--- src/rtl/clk_div.sv ---
// ----------------------------------------------------------------------------
// clk_div
//   Two-stage divider producing a fast and a slow 50%-duty square wave from
//   clkin. Stage 1 toggles clk_1kHz every HALF1 clkin cycles. Stage 2 is a
//   clock-enabled counter in the clkin domain. It advances once per clk_1kHz
//   rising edge and toggles clk_4Hz every HALF2 such advances.
//
// Ports
//   clkin     in   system clock, rising-edge active
//   clrn      in   asynchronous active-low reset
//   clk_1kHz  out  fast square wave, registered
//   clk_4Hz   out  slow square wave, registered
// ----------------------------------------------------------------------------
module clk_div #(
    parameter int CLK_HZ  = 50000000,
    parameter int FAST_HZ = 1000,
    parameter int SLOW_HZ = 4
) (
    input  logic clkin,
    input  logic clrn,
    output logic clk_1kHz,
    output logic clk_4Hz
);

    localparam int HALF1 = CLK_HZ / (2 * FAST_HZ);
    localparam int HALF2 = FAST_HZ / (2 * SLOW_HZ);

    localparam logic [14:0] HALF1_M1 = 15'(HALF1 - 1);
    localparam logic [7:0]  HALF2_M1 = 8'(HALF2 - 1);

    // Reject parameter sets that the fixed-width counters cannot hold.
    if (HALF1 < 1 || HALF1 > 32768) begin : g_bad_half1
        $error("clk_div: HALF1 out of range for 15-bit count1");
    end
    if (HALF2 < 1 || HALF2 > 256) begin : g_bad_half2
        $error("clk_div: HALF2 out of range for 8-bit count2");
    end

    // Register names are kept short and fixed so benches can observe them.
    logic [14:0] count1, count1_d;
    logic [7:0]  count2, count2_d;
    logic        clk_1kHz_d, clk_4Hz_d;
    logic        wrap1, tick;

    always_comb begin
        wrap1      = (count1 == HALF1_M1);
        // Advance stage 2 only on the wrap that makes clk_1kHz rise.
        tick       = wrap1 && !clk_1kHz;
        count1_d   = wrap1 ? 15'd0 : count1 + 15'd1;
        clk_1kHz_d = clk_1kHz ^ wrap1;
        count2_d   = count2;
        clk_4Hz_d  = clk_4Hz;
        if (tick) begin
            if (count2 == HALF2_M1) begin
                count2_d  = 8'd0;
                clk_4Hz_d = ~clk_4Hz;
            end else begin
                count2_d  = count2 + 8'd1;
            end
        end
    end

    always_ff @(posedge clkin or negedge clrn) begin
        if (!clrn) begin
            count1   <= 15'd0;
            count2   <= 8'd0;
            clk_1kHz <= 1'b0;
            clk_4Hz  <= 1'b0;
        end else begin
            count1   <= count1_d;
            count2   <= count2_d;
            clk_1kHz <= clk_1kHz_d;
            clk_4Hz  <= clk_4Hz_d;
        end
    end

endmodule

--- config.mk ---
export PLATFORM = asap7
export DESIGN_NAME = clk_div
export DESIGN_NICKNAME = d
export VERILOG_FILES = /design/src/rtl/clk_div.sv
export SDC_FILE = /design/constraint.sdc
export NUM_CORES = 1
export LEC_CHECK = 0
export BUFFER_PORTS_ARGS = -buffer_cell BUFx4_ASAP7_75t_R
export CAP_MARGIN = 20
export CORE_AREA = 1 1 9.7 9.9
export CORNER = BC
export DETAILED_ROUTE_END_ITERATION = 12
export DIE_AREA = 0 0 10.7 10.9
export HOLD_SLACK_MARGIN = 15.0
export RECOVER_POWER = 50
export SETUP_SLACK_MARGIN = 20.0
export SYNTH_ARGS = -nofsm -noshare
export SYNTH_HDL_FRONTEND = slang
export SYNTH_SLANG_ARGS = --single-unit
--- constraint.sdc ---
# times in ps, capacitances in fF
create_clock -name clkin -period 480 [get_ports clkin]
set_input_delay 72 -clock clkin [delete_from_list [all_inputs] [get_ports clkin]]
set_output_delay 72 -clock clkin [all_outputs]
set_load 0.5 [all_outputs]
==> impl_results.md, run 1 <==
* Slew @ Worst Pin at 81.2 ps
* ANT cells at 0
* Period utilization at 0.492
* Synth area leaders: DFFASRHQNx1 (50%), XNOR2x2 (7.6%), OR4x1 (5.4%), OAI21x1 (4.3%), OR3x1 (4.1%)
* RSZ-0062 raised after global routing: no
* WL M3 at 135 µm
* Max_cap viols at 0
* I/O Buffers at 3
* Final Util at 0.296
* Dpl ws at 248 ps
* Die W at 10.7 µm
* Fin Clk Skew at 3.85 ps
* Vias at 1125
* Cts repair resizes at 0
* Total Routing Usage GR at 0.0305
* Clock-pin slew on the worst setup and hold paths at 34 ps
* Root Buffer: BUFx2
* Crit Path Max Fanout at 7
* M4 wire length at 16 µm
* Area of the die at 117 µm²
* Synth top area share at 0.498
* Most frequent cells in the layout: DFFASRHQNx1 (25), TIEHIx1 (25), INVx1 (16), OR4x1 (10)
* Antenna Violating Nets Remaining at 0
* Post-placement cell count at 209
* Worst-case clock buffer depth at 2
* Starting Density at 0.255
* Leakage at 9.22 nW
* WL per Instance at 1.27 µm
* CTS sink cnt at 25
* Async SR Flop Fraction at 1.00
* Global-route wire length before repair at 475 µm
* CTS tree: built
* Worst VDD drop at 0.000951 V
* First DRT Iteration DRCs at 39
* Synth Flop Type: DFFASRHQNx1
* Run status: completed
* Yosys warns at 1
* Area grow syn2layout at 16.4%
* Fill count at 358
* Fin cells at 213
* Hold_ws at 39.1 ps
* Post-Layout Inst Area at 22.1 µm²
* Max Slew Vio Count at 0
* Number of global-route vias before repair at 1090
* Max-slew headroom at the worst pin at 0.746
* Inserted Clock Buffers at 3
* Final setup vio count at 0
* Cts hold-fix bufs at 0
* Largest net degree at the start of global routing at 26
* Mapped Avg Cell Area at 0.155 µm²
* Cell Pwr Density at 3800 mW/mm²
* Grt ovf at 0
* Crit path kind: reg2reg
* Seq/Total Area, Yosys at 0.498
* Synth unique cells at 25
* WL final at 271 µm
* Arrival time worst endpoint at 261 ps
* Vias per cell at 5.28
* Gp weighted congestion at 0.511
* CP endpoint kind: register
* Cells after synthesis at 123
* WL M2 at 118 µm
* Residual DRC count at 0
* Final setup margin at 244 ps
* CTS H-tree depth at 1
* Share of layout cells above drive strength 1 at 0.188
* Rows at 32
* Core Area at 74.6 µm²
* CP Data Required Time at 505 ps
* I/O pins at 4
* Final Hold Fails at 0
* Mapped Area at 19.0 µm²
* Yosys reg bits at 25
* Synth area leader: DFFASRHQNx1
* Worst skew pair latency at 38 ps
* Drt first pass iters at 2
* Power Total at 0.0841 mW
* Nets at 152
* Cell Area, Placed at 21.9 µm²
* Final min period at 236 ps
* Die Height at 10.9 µm
* Setup_tns at 0 ps
* Setup bufs post-CTS at 0
* Fmax at 4240 MHz
* Worst Hold Class: in2async
* Hpwl dp at 201 µm
* Crit path launch type: register
==> cells in the mapped netlist (3+ instances only) <==
cell,n
AO21x1,3
BUFx2,4
OAI21x1,7
DFFASRHQNx1,25
INVx1,16
OR4x1,10
XNOR2x2,9
AND4x1,4
NOR2x1,6
NAND2x1,3
AOI21x1,3
AND2x2,7
OR3x1,9
AND3x1,3
==> flip-flops by register name, summed over array words and instances, names as in the netlist <==
| name | count |
|---|---|
| clk_4Hz | 1 |
| clk_1kHz | 1 |
| count1 | 15 |
| count2 | 8 |
==> per-layer routing <==
metal  share of wire  vias to the layer above  global-route usage
M1                 -                      439                   -
M2              0.44                      651              0.0740
M3              0.50                       32              0.0589
M4             0.059                        3              0.0131
M5            0.0037                        0             0.00248
M6                 0                        0                   0
M7                 0                        -                   0
==> where the power goes <==
group / switching [mW] / internal [mW]
Clock: 0.0254 / 0.0101
Combinational: 0.00332 / 0.000153
Sequential: 0 / 0.0452
==> final cells by class <==
class	instances	area (µm²)	area share
tie	25	1.09	0.0494
timing repair buffer	3	0.277	0.0125
sequential	25	9.48	0.428
tap	64	1.87	0.0843
clock buffer	3	0.219	0.00988
clock inverter	1	0.0875	0.00395
multi-input combinational	76	8.41	0.380
inverter	16	0.700	0.0316
==> path summary, 6_finish.rpt <==
kind                                 startpoint                   end  slack, ps  depth (start not counted)
setup / recovery            count1[0]$_DFF_PN0_  count1[13]$_DFF_PN0_        244                          5
hold / removal                             clrn   clk_4Hz$_DFFE_PN0P_         39                          1
setup reg to reg            count1[0]$_DFF_PN0_  count1[13]$_DFF_PN0_        244                          5
hold reg to reg            count1[14]$_DFF_PN0_  count1[14]$_DFF_PN0_         42                          1
max in group asynchronous                  clrn   count1[4]$_DFF_PN0_        419                          1
min in group clkin         count1[14]$_DFF_PN0_  count1[14]$_DFF_PN0_         42                          1
==> logic make-up (layout without fill, tap and decap cells) <==
logic type,Yosys count,after routing,synth area share
AOI/OAI and AO/OA,17,17,0.103
and+or+nand+nor,47,47,0.238
buffers and inverters,21,23,0.0567
xor gates and xnor gates,12,12,0.102
other,1,25,0.00230
DFF,25,25,0.498
==> worst max-delay path, stage by stage, from the launching register on <==
cell and delay, ps:
DFFASRHQNx1 61, OR5x1 47, OR4x1 46, OR4x1 36, OR3x1 24, AOI21x1 9
(Power assumes the default switching activity.)
==> run 2: changes to the inputs <==
==> constraint.sdc (replaced) <==
# times in ps, capacitances in fF
create_clock -name clkin -period 200 [get_ports clkin]
set_input_delay 30 -clock clkin [delete_from_list [all_inputs] [get_ports clkin]]
set_output_delay 30 -clock clkin [all_outputs]
set_load 0.5 [all_outputs]
==> run 2 against run 1 <==
Effect of this change:
- sequential cell count unchanged
- design area increased by 17%
- sequential power increased by 140%
- critical endpoint unchanged
- largest power group unchanged
- highest routed layer unchanged
==> impl_results.md, run 2 (synthesized netlist as in run 1, its figures left out) <==
* Cell Pwr Density at 7840 mW/mm²
* Worst-case clock buffer depth at 2
* Fmax at 5110 MHz
* Fin cells at 249
* Fin Clk Skew at 4.47 ps
* Register Area at 9.48 µm²
* RSZ-0062 raised after global routing: yes
* Die Height at 10.9 µm
* Most used cell, CP: OR4x1
* Vias per cell at 5.29
* Worst path bufs/invs at 0
* Final setup margin at 4.19 ps
* Hold_ws at 24.2 ps
* CP Data Required Time at 227 ps
* Commonest non-fill, non-tap cell in the layout: BUFx3
* ANT cells at 0
* Die W at 10.7 µm
* Clock-pin slew on the worst setup and hold paths at 34 ps
* First DRT Iteration DRCs at 39
* Final setup vio count at 0
* WL per Instance at 1.26 µm
* Period utilization at 0.979
* CP endpoint kind: register
* Root Buffer: BUFx2
* Max reg flops at 15
* Worst path cell trace: OR5x1 > OR4x1 > OR4x1 > OR3x1 > AOI21x1
* Gp weighted congestion at 0.510
* I/O pins at 4
* CP delay by family, top: simple AND/OR/NAND/NOR gates
* Area of the die at 117 µm²
* Worst Hold Class: in2async
* Total Routing Usage GR at 0.0341
* Starting Density at 0.255
* Final Hold Fails at 0
* Antenna Violating Nets Remaining at 0
* Worst VDD drop at 0.00358 V
* Multi-input gate area at 8.70 µm²
* Run status: completed
* Fill count at 346
* Reg2Reg Setup Slack at 4 ps
* Most frequent cells in the layout: BUFx3 (28), DFFASRHQNx1 (25), TIEHIx1 (25), INVx1 (15)
* Crit Path Max Fanout at 4
* I/O Buffers at 3
* CTS sink cnt at 25
* Cell Area, Placed at 23.7 µm²
* Post-Layout Inst Area at 25.9 µm²
* Post-placement cell count at 228
* Residual DRC count at 0
* Area grow syn2layout at 36.4%
* Worst skew pair latency at 38 ps
* Number of global-route vias before repair at 1228
* Largest net degree at the start of global routing at 26
* Crit path launch type: register
* Dpl ws at 4.81 ps
* Biggest register: count1
* Final min period at 196 ps
* Arrival time worst endpoint at 223 ps
* Max-slew headroom at the worst pin at 0.742
* Crit path kind: reg2reg
* Rows at 32
* Hpwl dp at 222 µm
* Vias at 1317
* CP Launch Point: count1[4]$_DFF_PN0_
* Power Total at 0.203 mW
* Global-route wire length before repair at 528 µm
* Drt first pass iters at 2
* Max_cap viols at 0
* Max stage delay on crit path at 53 ps
* Worst r2r src: count1[4]$_DFF_PN0_
* CTS tree: built
* Crit path max-delay cell type: DFFASRHQNx1
* WL final at 313 µm
* Core Area at 74.6 µm²
* Nets at 188
* Slew @ Worst Pin at 82.7 ps
* Top Registers: count1 (15), count2 (8)
* Grt ovf at 0
* CTS H-tree depth at 1
* Leakage at 15.2 nW
* Inserted Clock Buffers at 3
* Share of layout cells above drive strength 1 at 0.378
* Max Slew Vio Count at 0
[run 2: cell types whose count changed in the layout (fill, tap and decap cells not counted), sizes merged]
cell	delta
BUF	+36
[run 2: final cells by class]
cell class | count | share of cell area
tie cells | 25 | 0.0422
clock inverters | 1 | 0.00337
multi-input cells | 76 | 0.336
clock buffers | 3 | 0.00843
well taps | 64 | 0.0720
flip-flops and latches | 25 | 0.365
inverters | 16 | 0.0275
repair buffers | 39 | 0.146
[run 2: routing by layer]
layer / up-vias / track usage / routed length [µm]
M7: - / 0 / 0
M6: 0 / 0 / 0
M5: 0 / 0.00318 / 1
M4: 3 / 0.0131 / 23
M3: 57 / 0.0709 / 162
M2: 746 / 0.0778 / 125
M1: 511 / - / -
[run 2: worst register-to-register path, stage by stage, from the launching register on]
cell	delay, ps
DFFASRHQNx1	53
OR5x1	39
OR4x1	30
OR4x1	31
OR3x1	24
AOI21x1	9
[run 2: report_power, final]
part | internal (mW) | switching (mW) | total (mW)
registers | 0.108 | 0 | 0.108
logic | 0.00128 | 0.00818 | 0.00947
clock network | 0.0242 | 0.0613 | 0.0855
[run 2: through the flow]
stage	TNS, ps	util
global route	-0.719	0.347
global placement	0	0.317
CTS	0	0.337
detailed placement	0	0.317
floorplan	-32.9	-
finish	0	0.347
[run 2: worst paths after layout]
check / end / cells past startpoint
max: count1[13]$_DFF_PN0_ / 5
min: clk_4Hz$_DFFE_PN0P_ / 3
max reg2reg: count1[13]$_DFF_PN0_ / 5
min reg2reg: count2[5]$_DFFE_PN0P_ / 1
max in group asynchronous: count1[4]$_DFF_PN0_ / 3
min in group clkin: count2[5]$_DFFE_PN0P_ / 1
[run 2: repair_timing]
item	4_1_cts	5_1_grt
resized for setup	3	5
setup endpoints to repair	15	17
setup buffers	10	5
hold endpoints to repair	25	0
pin swaps	11	10
gates cloned	0	0
hold buffers	2	0
